### src/rtl/data_frame_tx_pkg.sv
// rtl/data_frame_tx_pkg.sv - shared types and widths for the frame transmitter
package data_frame_pkg;

    typedef enum logic [2:0] {
        IDLE = 3'd0,
        SYNC = 3'd1,
        WAIT = 3'd2,
        STB  = 3'd3,
        GAP  = 3'd4,
        DONE = 3'd5
    } state_t;

    localparam int SYNC_CNT_W = 4;
    localparam int GAP_CNT_W  = 4;
    localparam int WCNT_W     = 9;

endpackage

### src/rtl/data_frame_tx_delay_cnt.sv
// rtl/data_frame_tx_delay_cnt.sv - loadable down-counter with zero flag for sync/gap timing
module frame_delay_cnt #(
    parameter int W = 4
) (
    input  logic         clk,
    input  logic         rst,
    input  logic         load,
    input  logic         dec,
    input  logic [W-1:0] load_val,
    output logic         zero
);

    logic [W-1:0] count;

    // Load has priority; decrement saturates at zero so an idle counter stays put
    always_ff @(posedge clk or posedge rst) begin
        if (rst) begin
            count <= '0;
        end else if (load) begin
            count <= load_val;
        end else if (dec && (count != '0)) begin
            count <= count - 1'b1;
        end
    end

    assign zero = (count == '0);

endmodule

### src/rtl/data_frame_tx.sv
// rtl/data_frame_tx.sv - frame transmitter: sync pulse then words_num+1 word strobes
module data_frame_tx
    import data_frame_pkg::*;
#(
    parameter int DATA_W   = 16,
    parameter int SYNC_LEN = 2,
    parameter int GAP_LEN  = 1
) (
    input  logic              clk20,
    input  logic              res,
    input  logic              start,
    input  logic [7:0]        words_num,
    input  logic [DATA_W-1:0] src_data,
    input  logic              src_valid,
    output logic              src_ready,
    output logic              sync_n,
    output logic              word_stb,
    output logic [DATA_W-1:0] word_data,
    output logic              busy,
    output logic              frame_done
);

    // Counter is loaded with length-1 so that the zero flag marks the final cycle of a phase
    localparam logic [SYNC_CNT_W-1:0] SYNC_LOAD = SYNC_CNT_W'(SYNC_LEN - 1);
    localparam logic [GAP_CNT_W-1:0]  GAP_LOAD  = GAP_CNT_W'((GAP_LEN > 0) ? (GAP_LEN - 1) : 0);
    localparam bit                    HAS_GAP   = (GAP_LEN > 0);

    state_t              state;
    logic [7:0]          wn_q;
    logic [WCNT_W-1:0]   wcnt;
    logic                last_word;
    logic                cnt_load;
    logic                cnt_dec;
    logic                cnt_zero;
    logic [SYNC_CNT_W-1:0] cnt_val;

    assign last_word = (wcnt == {{(WCNT_W-8){1'b0}}, wn_q});
    assign src_ready = (state == WAIT);

    // One delay counter serves both phases: reloaded on entry to SYNC and to GAP
    assign cnt_load = ((state == IDLE) && start) || ((state == STB) && !last_word && HAS_GAP);
    assign cnt_val  = (state == IDLE) ? SYNC_LOAD : GAP_LOAD;
    assign cnt_dec  = (state == SYNC) || (state == GAP);

    frame_delay_cnt #(
        .W(SYNC_CNT_W)
    ) u_delay (
        .clk      (clk20),
        .rst      (res),
        .load     (cnt_load),
        .dec      (cnt_dec),
        .load_val (cnt_val),
        .zero     (cnt_zero)
    );

    // Frame sequencer with registered outputs
    always_ff @(posedge clk20 or posedge res) begin
        if (res) begin
            state      <= IDLE;
            wn_q       <= '0;
            wcnt       <= '0;
            sync_n     <= 1'b1;
            word_stb   <= 1'b0;
            word_data  <= '0;
            busy       <= 1'b0;
            frame_done <= 1'b0;
        end else begin
            case (state)
                IDLE: begin
                    if (start) begin
                        wn_q   <= words_num;
                        wcnt   <= '0;
                        sync_n <= 1'b0;
                        busy   <= 1'b1;
                        state  <= SYNC;
                    end
                end
                SYNC: begin
                    if (cnt_zero) begin
                        sync_n <= 1'b1;
                        state  <= WAIT;
                    end
                end
                WAIT: begin
                    if (src_valid) begin
                        word_data <= src_data;
                        word_stb  <= 1'b1;
                        state     <= STB;
                    end
                end
                STB: begin
                    word_stb <= 1'b0;
                    wcnt     <= wcnt + 1'b1;
                    if (last_word) begin
                        frame_done <= 1'b1;
                        state      <= DONE;
                    end else if (HAS_GAP) begin
                        state <= GAP;
                    end else begin
                        state <= WAIT;
                    end
                end
                GAP: begin
                    if (cnt_zero) begin
                        state <= WAIT;
                    end
                end
                DONE: begin
                    frame_done <= 1'b0;
                    busy       <= 1'b0;
                    state      <= IDLE;
                end
                default: begin
                    state <= IDLE;
                end
            endcase
        end
    end

endmodule
### config.mk
export PLATFORM = ihp-sg13g2
export DESIGN_NAME = data_frame_tx
export DESIGN_NICKNAME = d
export VERILOG_FILES = /design/src/rtl/data_frame_tx_pkg.sv /design/src/rtl/data_frame_tx_delay_cnt.sv /design/src/rtl/data_frame_tx.sv
export SDC_FILE = /design/constraint.sdc
export NUM_CORES = 1
export LEC_CHECK = 0
export BUFFER_PORTS_ARGS = -buffer_cell sg13g2_buf_2
export CELL_PAD_IN_SITES_DETAIL_PLACEMENT = 1
export CELL_PAD_IN_SITES_GLOBAL_PLACEMENT = 1
export CORE_MARGIN = 24
export CORE_UTILIZATION = 46
export CTS_BUF_LIST = sg13g2_buf_4
export DETAILED_ROUTE_END_ITERATION = 6
export GPL_ROUTABILITY_DRIVEN = 0
export PLACE_DENSITY = 0.92
export SYNTH_ARGS = -nofsm -noshare
export SYNTH_HDL_FRONTEND = slang
export SYNTH_SLANG_ARGS = --single-unit
### constraint.sdc
create_clock -name clk20 -period 2.6 [get_ports clk20]
set_input_delay 0.52 -clock clk20 [delete_from_list [all_inputs] [get_ports clk20]]
set_output_delay 0.52 -clock clk20 [all_outputs]
set_load 0.01 [all_outputs]
**Yosys cells after proc, flatten, opt, wreduce, memory -nomap -nowiden**

Cells that the tools add are included.

- Register bits: 44
- Latch bits: 0
- Memory bits (writable): 0
- Bits in read-only memories: 0
- Bits of input ports: 28
- Output and inout port bits: 21
- Logic and storage cells: 65
- Memories kept: 0

- Add/subtract/negate cells: 2
- Multipliers: 0
- Divide/modulo/power cells: 0
- Magnitude comparators: 0
- Equality and inequality tests: 11
- Shift operators: 0
- Multiplexer cells: 19
- Bitwise operators: 0
- Reductions and logical operators: 24

Operator list:

| kind | number |
|---|---|
| case mux 9 bit (2 select lines) | 1 |
| case mux 3 bit (4 select lines) | 1 |
| AND reduction 2 bit | 6 |
| nonzero test 2 bit | 6 |
| adder 9 x 1 -> 9 bit, second input constant | 1 |
| == test 9 x 8 -> 1 bit | 1 |
| 2-to-1 mux 3 bit | 3 |
| 2-to-1 mux 9 bit | 1 |
| 2-to-1 mux 4 bit | 2 |
| inequality test 2 bit, second input constant | 4 |
| case mux 1 bit (2 select lines) | 4 |
| 2-to-1 mux 1 bit | 7 |
| == test 3 x 2 -> 1 bit, second input constant | 2 |
| == test 3 bit, second input constant | 2 |
| AND reduction 3 bit | 2 |
| logical NOT 4 bit | 1 |
| nonzero test 4 bit | 1 |
| subtractor 4 x 1 -> 4 bit, second input constant | 1 |
| == test 3 x 1 -> 1 bit, second input constant | 1 |
| logical AND 1 bit | 3 |
| logical NOT 3 bit | 1 |
| logical OR 1 bit | 2 |
| inequality test 2 x 1 -> 1 bit, second input constant | 1 |
| OR reduction 2 bit | 1 |
| logical NOT 1 bit | 1 |

**Longest topological paths before layout**

Gate-level depths: netlist of the first run.

- Depth in word-level cells: 5
- Gate-level depth with buffers: 6
- Mapped depth without buffers: 4

**By module**

From an unflattened synthesis of the first run, not the netlist that was laid out.

- Cell total of the unflattened synthesis: 189
- Area, all modules: 3870.0 um^2

Modules (own cells, without submodules):

| module | times used | cells each | area an instance (um^2) | seq. area each (um^2) |
|---|---|---|---|---|
| data_frame_tx | 1 | 162 | 3454.6 | 1959.6 |
| frame_delay_cnt | 1 | 27 | 415.5 | 196.0 |

**Worst setup path after synthesis of the first run**

OpenSTA, ideal clock, no wires.

- Kind: in2reg
- From: input port start
- To: register wn_q[0]
- Setup time: 0.118 ns
- Data arrival time: 1.077 ns
- Data required time: 2.482 ns
- Setup slack: 1.405 ns
- Stages on the path: 5
- Path buffers: 2
- Cells stage by stage: nand2b_1 or3_1 buf_2 buf_4 mux2_1

- Longest elaborated chain between the ends: 1

Ends and longest elaborated chain:

| what | line | RTL |
|---|---|---|
| from (decl) | data_frame_tx.sv:11 | `input logic start,` |
| AND reduction 2 bit (no source line) | - |  |
| to (signal assigned) | data_frame_tx.sv:71 | `wn_q <= words_num;` |
| to (decl) | data_frame_tx.sv:29 | `logic [7:0] wn_q;` |

No other way between the ends.
A chain may end at the register's enable or synchronous reset.

**Final worst setup path of the first run**

- From: register state[2]
- To: output port src_ready

- Longest elaborated chain between the ends: 1

Ends and longest elaborated chain:

| what | line | RTL |
|---|---|---|
| from (decl) | data_frame_tx.sv:28 | `state_t state;` |
| from (signal assigned) | data_frame_tx.sv:59 | `state <= IDLE;` |
| from (signal assigned) | data_frame_tx.sv:75 | `state <= SYNC;` |
| from (signal assigned) | data_frame_tx.sv:81 | `state <= WAIT;` |
| == test 3 x 2 -> 1 bit | data_frame_tx.sv:38 | `assign src_ready = (state == WAIT);` |
| to (decl) | data_frame_tx.sv:15 | `output logic src_ready,` |

No other way between the ends.

==> implementation parameters, run 1 <==
Parameter                              Value

Outcome
  Outcome ... finished clean

Route
  Metal3 wirelength from detailed routing ... 3240 um
  Final wirelength ... 7020 um
  DRC violation count after routing ... 0
  Total number of vias ... 1462
  Number of nets still failing antenna checks after routing ... 0
  Metal4 Wirelength ... 76 um
  First-pass DRT Iterations ... 3
  Detailed-route wire length per cell ... 28.9 um
  Via/cell ratio ... 6.02
  Metal2 WL ... 3710 um
  Initial detailed-routing violation count ... 86

Job
  Total of max-cap violations ... 0

Pwr
  Power Density ... 539 mW/mm^2
  Part of the total power dissipated in sequential elements ... 59.3%
  Leak Pwr ... 223 nW
  Switching share of power ... 24.6%
  Comb power frac ... 28.7%
  Clk pwr share ... 12.0%
  Switching power total ... 578 uW
  Largest voltage drop on the vdd net ... 0.00515 V
  P_int ... 1.77 mW

Placement
  Sum of net half-perimeters after detailed placement ... 5710 um
  I/O Buffers ... 48

Layout
  Total inserted antenna cells ... 0
  Top library cells by usage in the layout, fill and taps aside ... buf_2 (48), dfrbpq_1 (44), mux2_1 (22)
  Fill cell total of the finished layout ... 497
  Synthesis-to-layout area growth ... 14.0%
  Net total in the final layout ... 269
  Most frequent standard cell in the layout excluding fill and tap cells ... buf_2
  Post-Route Utilization ... 55.2%
  Fraction of layout instances using a drive strength above 1 ... 28.8%

Logic synthesis
  Share of the synthesized area in compound gates (AO/OA/AOI/OAI) ... 5.56%
  Mean Syn Cell Area ... 21.6 sq um
  Parity-gate share of the synthesized area counting xor and xnor cells ... 4.94%
  Largest family of logic cells by synthesized area ... simple AND/OR/NAND/NOR gates
  Simple-gate share of the synthesized area ... 14.2%
  Cell area after synthesis ... 0.00382 sq mm
  Fraction of the yosys area taken by sequential cells ... 56.4%
  Count of cell types in the netlist ... 33
  Total of warnings raised by yosys ... 1
  Flop and latch count out of synthesis ... 44
  Cell count after synthesis ... 177
  Nets in the synthesized netlist ... 205
  Primary flip-flop cell chosen by synthesis mapping ... dfrbpq_1
  Multiplexer area fraction after synthesis ... 13.6%

Worst hold path
  Worst-case hold path end point ... word_stb
  Hold path startpoint ... word_stb
  Class of the worst hold path ... reg2reg
  Cell depth of the worst hold path ... 2

Setup path
  Endpoint kind of the worst setup timing path ... primary output
  Endpoint of the lowest-slack register-to-register path ... wcnt[8]
  Series of cell instances along the critical path ... buf_1 -> nor2b_2 -> nor2b_1 -> buf_2
  Largest fanout on the critical path ... 7
  Setup slack of the worst register-to-register path ... 1230 ps
  Worst-path cell with the longest stage delay ... dfrbpq_1
  Crit path arrival time ... 960 ps
  Worst setup path category ... reg2out
  Source of the worst register-to-register timing path ... state[0]
  Required time reported for the critical path endpoint ... 2080 ps
  R2R depth ... 5
  Family with the most delay on the worst path ... buffers and inverters
  WP buf/inv ... 2
  CP peak stage delay ... 210 ps
  CP startpoint kind ... flip-flop

Timing
  RSZ-0062 raised after global routing ... no
  Final Hold Viols ... 0
  Pins over their fanout limit ... 0
  Clock period minus worst slack ... 1480 ps
  Count of pins over their slew limit ... 0
  Final total negative setup slack ... 0 ps
  Final setup violation count ... 0
  Achievable Freq ... 676 MHz
  Rel. slew slack ... 87.7%
  Final critical-path share of the clock period ... 56.9%
  Layout Skew ... 5.48 ps
  Transition time at the pin with the least slew margin ... 307 ps

Global route
  Number of global-route vias before repair ... 1602
  Wire length of the first global-routing pass ... 11000 um
  Largest net degree at the start of global routing ... 9
  GRT Total Usage ... 5.22%
  Number of antenna violations at the first check in global routing ... 0
  Remaining global-route overflow ... 0

Clocking
  Worst-Skew Late Latency ... 230 ps
  Clock Path Buffers ... 2
  Resized cells post-CTS ... 0
  CTS root buf ... buf_4
  Number of buffers added by the clock tree synthesis step ... 9
  Clock transition time at the flip-flop clock pins of the worst setup and hold paths ... 40 ps
  Post-CTS Hold Fix Bufs ... 0
  # H-tree levels ... 3
  TritonCTS clock tree ... built
  Post-CTS setup buffer count ... 0
  Sink count of the clock tree ... 44

Floorplanning
  DIE AREA ... 0.0194 sq mm
  Die Span X ... 139 um
  Total core area ... 0.00789 sq mm
  Tap Cells ... 0
  Top-level I/O count ... 49
  Starting density of the core ... 48.4%
  Floorplan die height ... 139 um
  Floorplan row count ... 23
==> flip-flops by register name (all words and copies together), names as in the netlist <==
name,count
sync_n,1
wn_q,8
frame_done,1
wcnt,9
u_delay.count,4
state,3
word_stb,1
word_data,16
busy,1
==> logic make-up (layout without fill, tap and decap cells) <==
kind of cell | after synthesis | after routing
AND/OR/NAND/NOR | 54 | 54
flip-flops | 44 | 44
multiplexers | 28 | 28
AO/OA/AOI/OAI | 20 | 20
buffers and inverters | 18 | 84
XOR/XNOR | 13 | 13
==> through the flow <==
stage / hold WS, ps / power (mW) / cell area, sq um / setup WS (ps) / cells
finish: 298 / 2.35 / 4350 / 1120 / 243
floorplan: 262 / 1.89 / 3820 / 1100 / 177
detailed placement: 287 / 2.09 / 4200 / 1140 / 230
global placement: 280 / 2.06 / 4200 / 1160 / 230
global route: 315 / 2.48 / 4350 / 995 / 243
CTS: 300 / 2.38 / 4350 / 1100 / 243
==> per-layer routing <==
layer / track usage (%) / vias up / share of wire (%)
Metal5: 0 / - / 0
Metal4: 0 / 0 / 1.1
Metal3: 8.47 / 10 / 46
Metal2: 12.9 / 667 / 53
Metal1: - / 785 / -
==> tightest hold or removal path, stage by stage, from the launching register on <==
cell and delay, ps:
dfrbpq_1 180, inv_1 30, a21oi_1 50
==> worst max-delay path by stage <==
stage              from         to  slack [ps]  cells after the start
2_1_floorplan       res       busy        1100                      1
3_3_place_gp      start    wn_q[0]        1160                      5
3_5_place_dp      start    wn_q[3]        1140                      5
4_1_cts        state[2]  src_ready        1100                      4
5_1_grt        state[2]  src_ready         990                      4
6_report       state[2]  src_ready        1120                      4
==> power by group through the flow <==
stage | Clock (mW) | Sequential, mW | Combinational [mW]
6_report | 0.281 | 1.39 | 0.674
4_1_cts | 0.291 | 1.40 | 0.687
2_1_floorplan | 0 | 1.40 | 0.495
5_1_grt | 0.318 | 1.42 | 0.747
3_3_place_gp | 0 | 1.40 | 0.662
3_5_place_dp | 0 | 1.41 | 0.684
==> synthesized netlist by cell type, drive strengths merged, types with 3 or more instances <==
cell type   n  share of area, %
xor2       11               4.2
nand2       7               1.4
dfrbpq     44                56
nand2b      4              0.95
a21oi       3              0.71
nor4        4               2.0
o21ai      10               2.4
nand3       8               1.9
or2         4              0.95
nor2b       5               1.3
buf         9               4.0
nor2        6               1.2
nor3        8               2.1
mux2       28                14
inv         9               1.3
nand4       3              0.86
a221oi      4               1.5
==> layout make-up <==
cell class,count,area (sq um),area share (%)
Clock buffer,9,131,3.00
Clock inverter,4,21.8,0.500
Inverter,9,49.0,1.12
Multi-Input combinational cell,115,1460,33.5
Sequential cell,44,2160,49.5
Timing Repair Buffer,62,537,12.3
Power figures use the tool's default switching activity.
==> run 2: changes to the inputs <==
- ABC_AREA: unset -> 1
- CORE_UTILIZATION: 46 -> 40
- PLACE_DENSITY: 0.92 -> 0.88
- clock period: 2.6 -> 1.35 ns (I/O delays scaled with it)
==> implementation parameters, run 2 <==
Parameter                              Value

Outcome
  Outcome ... finished clean

Timing
  Final Hold Viols ... 0
  Pins over their fanout limit ... 0
  Count of pins over their slew limit ... 0
  Rel. slew slack ... 88.4%
  Final critical-path share of the clock period ... 83.7%
  Final setup violation count ... 0
  Achievable Freq ... 885 MHz
  Transition time at the pin with the least slew margin ... 290 ps
  Final total negative setup slack ... 0 ps
  Clock period minus worst slack ... 1130 ps
  RSZ-0062 raised after global routing ... no
  Layout Skew ... 3.29 ps
  Worst setup slack after layout ... 221 ps

Logic synthesis
  Cell area after synthesis ... 0.00367 sq mm
  Most frequent cell after synthesis ... dfrbpq_1
  Cell count after synthesis ... 202
  Nets in the synthesized netlist ... 230
  Most area-hungry cell type in the Yosys netlist ... dfrbpq_1
  Fraction of the yosys area taken by sequential cells ... 58.7%
  Most common library cells after synthesis ... dfrbpq_1 (44), nand2_1 (29), inv_1 (28)
  Count of cell types in the netlist ... 24
  Top-area cell type share of the netlist area ... 58.7%
  Leading cell types by total area after synthesis ... dfrbpq_1 (59%), mux2_1 (10%), nand2_1 (5.7%)
  Primary flip-flop cell chosen by synthesis mapping ... dfrbpq_1
  Flop and latch count out of synthesis ... 44
  Total of warnings raised by yosys ... 1
  Mean Syn Cell Area ... 18.2 sq um

Placement
  Worst slack after detailed placement ... 251 ps
  I/O Buffers ... 48
  Sum of net half-perimeters after detailed placement ... 6120 um

Layout
  Most frequent standard cell in the layout excluding fill and tap cells ... buf_2
  Multi-input gate area in the final layout ... 0.00129 sq mm
  Post-Route Utilization ... 49.9%
  Net total in the final layout ... 300
  Fill cell total of the finished layout ... 595
  Biggest regs ... word_data x16, wcnt x9, wn_q x8
  Flip-flop count of the largest register after layout ... 16
  Top library cells by usage in the layout, fill and taps aside ... buf_2 (50), dfrbpq_1 (44), inv_1 (32)
  Most flop-heavy register ... word_data
  Synthesis-to-layout area growth ... 17.7%
  Fraction of layout instances using a drive strength above 1 ... 24.1%
  Total inserted antenna cells ... 0
  Total area of sequential cells ... 0.00216 sq mm

Clocking
  Post-CTS setup buffer count ... 0
  Number of buffers added by the clock tree synthesis step ... 9
  Sink count of the clock tree ... 44
  Worst-Skew Late Latency ... 220 ps
  TritonCTS clock tree ... built
  Post-CTS Hold Fix Bufs ... 0
  CTS root buf ... buf_4
  # H-tree levels ... 3
  Clock Path Buffers ... 2
  Resized cells post-CTS ... 0
  Clock transition time at the flip-flop clock pins of the worst setup and hold paths ... 40 ps

Global route
  Number of global-route vias before repair ... 1798
  Wire length of the first global-routing pass ... 11700 um
  Number of antenna violations at the first check in global routing ... 0
  Remaining global-route overflow ... 0
  Largest net degree at the start of global routing ... 9
  GRT Total Usage ... 5.22%

Floorplanning
  Floorplan row count ... 24
  Die Span X ... 144 um
  Top-level I/O count ... 49
  Total core area ... 0.00867 sq mm
  Tap Cells ... 0
  Starting density of the core ... 42.4%
  Floorplan die height ... 144 um
  DIE AREA ... 0.0207 sq mm

Setup path
  Crit path arrival time ... 1230 ps
  WP buf/inv ... 2
  Family with the most delay on the worst path ... buffers and inverters
  Series of cell instances along the critical path ... nor2_1 -> nand3_1 -> buf_1 -> buf_1 -> mux2_1
  CP peak stage delay ... 220 ps
  Largest fanout on the critical path ... 8
  Source of the worst register-to-register timing path ... state[0]
  Endpoint kind of the worst setup timing path ... flip-flop
  Worst-path cell with the longest stage delay ... dfrbpq_1
  Endpoint of the most critical setup path ... wn_q[1]
  Worst setup path category ... reg2reg
  R2R depth ... 5
  Stages on the worst setup path ... 5
  Endpoint of the lowest-slack register-to-register path ... wn_q[1]
  Setup slack of the worst register-to-register path ... 220 ps
  Required time reported for the critical path endpoint ... 1460 ps
  CP startpoint kind ... flip-flop
  Launch point of the worst path ... state[0]
  Most prevalent standard cell on the critical path ... buf_1

Pwr
  Leak Pwr ... 264 nW
  Total power consumption of the routed design ... 4.49 mW
  Largest voltage drop on the vdd net ... 0.00530 V
  Power Density ... 1040 mW/mm^2

Job
  Total of max-cap violations ... 0

Route
  DRC violation count after routing ... 0
  First-pass DRT Iterations ... 4
  Detailed-route wire length per cell ... 27.0 um
  Final wirelength ... 7390 um
  Total number of vias ... 1548
  Initial detailed-routing violation count ... 85
  Via/cell ratio ... 5.65
  Number of nets still failing antenna checks after routing ... 0

Worst hold path
  Class of the worst hold path ... in2reg
run 2: cell types whose count changed in the layout (fill, tap and decap cells not counted), sizes merged, moves of 6 or more:
cell | before | now
a21oi | 3 | 9
inv | 13 | 34
mux2 | 28 | 21
nand2 | 7 | 30
nor2 | 6 | 20
xor2 | 11 | 0
run 2: worst min path at each step:
stage	slack, ps	endpoint	from	cells after the start
after floorplan	260	u_delay.count[3]	u_delay.count[3]	2
after global placement	270	u_delay.count[3]	u_delay.count[3]	2
after detailed placement	280	u_delay.count[3]	u_delay.count[3]	2
after CTS	220	wn_q[4]	words_num[4]	3
after global routing	210	word_data[6]	src_data[6]	2
final	230	wn_q[4]	words_num[4]	3
run 2: cells by family (layout without fill, tap and decap cells):
logic type / count (synthesis) / after routing / share of synthesized area [%]
buf+inv: 34 / 106 / 6.13
simple gates: 75 / 75 / 16.8
compound gates: 24 / 24 / 6.37
flops: 44 / 44 / 58.7
xor+xnor: 4 / 4 / 1.58
mux: 21 / 21 / 10.4
run 2: metal layers:
metal	track usage, %	wire length [um]
Metal5	0	0
Metal4	0	29
Metal3	7.13	2690
Metal2	14.7	4670
run 2: report_power, final:
part	switching, mW	internal, mW
combinational	0.650	0.610
sequential	0.210	2.48
clock	0.286	0.254
run 2: cell type report:
| cell class | count | share of cell area (%) |
|---|---|---|
| multi-input cells | 124 | 29.9 |
| repair buffers | 63 | 12.9 |
| clock inverters | 4 | 0.504 |
| inverters | 30 | 3.86 |
| flip-flops and latches | 44 | 49.9 |
| clock buffers | 9 | 3.02 |
run 2: through the flow:
stage	cell area, sq um	hold WS (ps)	std cells
3_3_place_gp	4170	274	261
2_1_floorplan	3670	259	202
4_1_cts	4320	221	274
3_5_place_dp	4170	283	261
6_report	4320	229	274
5_1_grt	4320	213	274
run 2: worst min-delay path, delay by kind of cell:
| kind | cells | cell delay, ps |
|---|---|---|
| buf+inv | 1 | 50 |
| simple gates | 1 | 30 |
| compound gates | 1 | 30 |
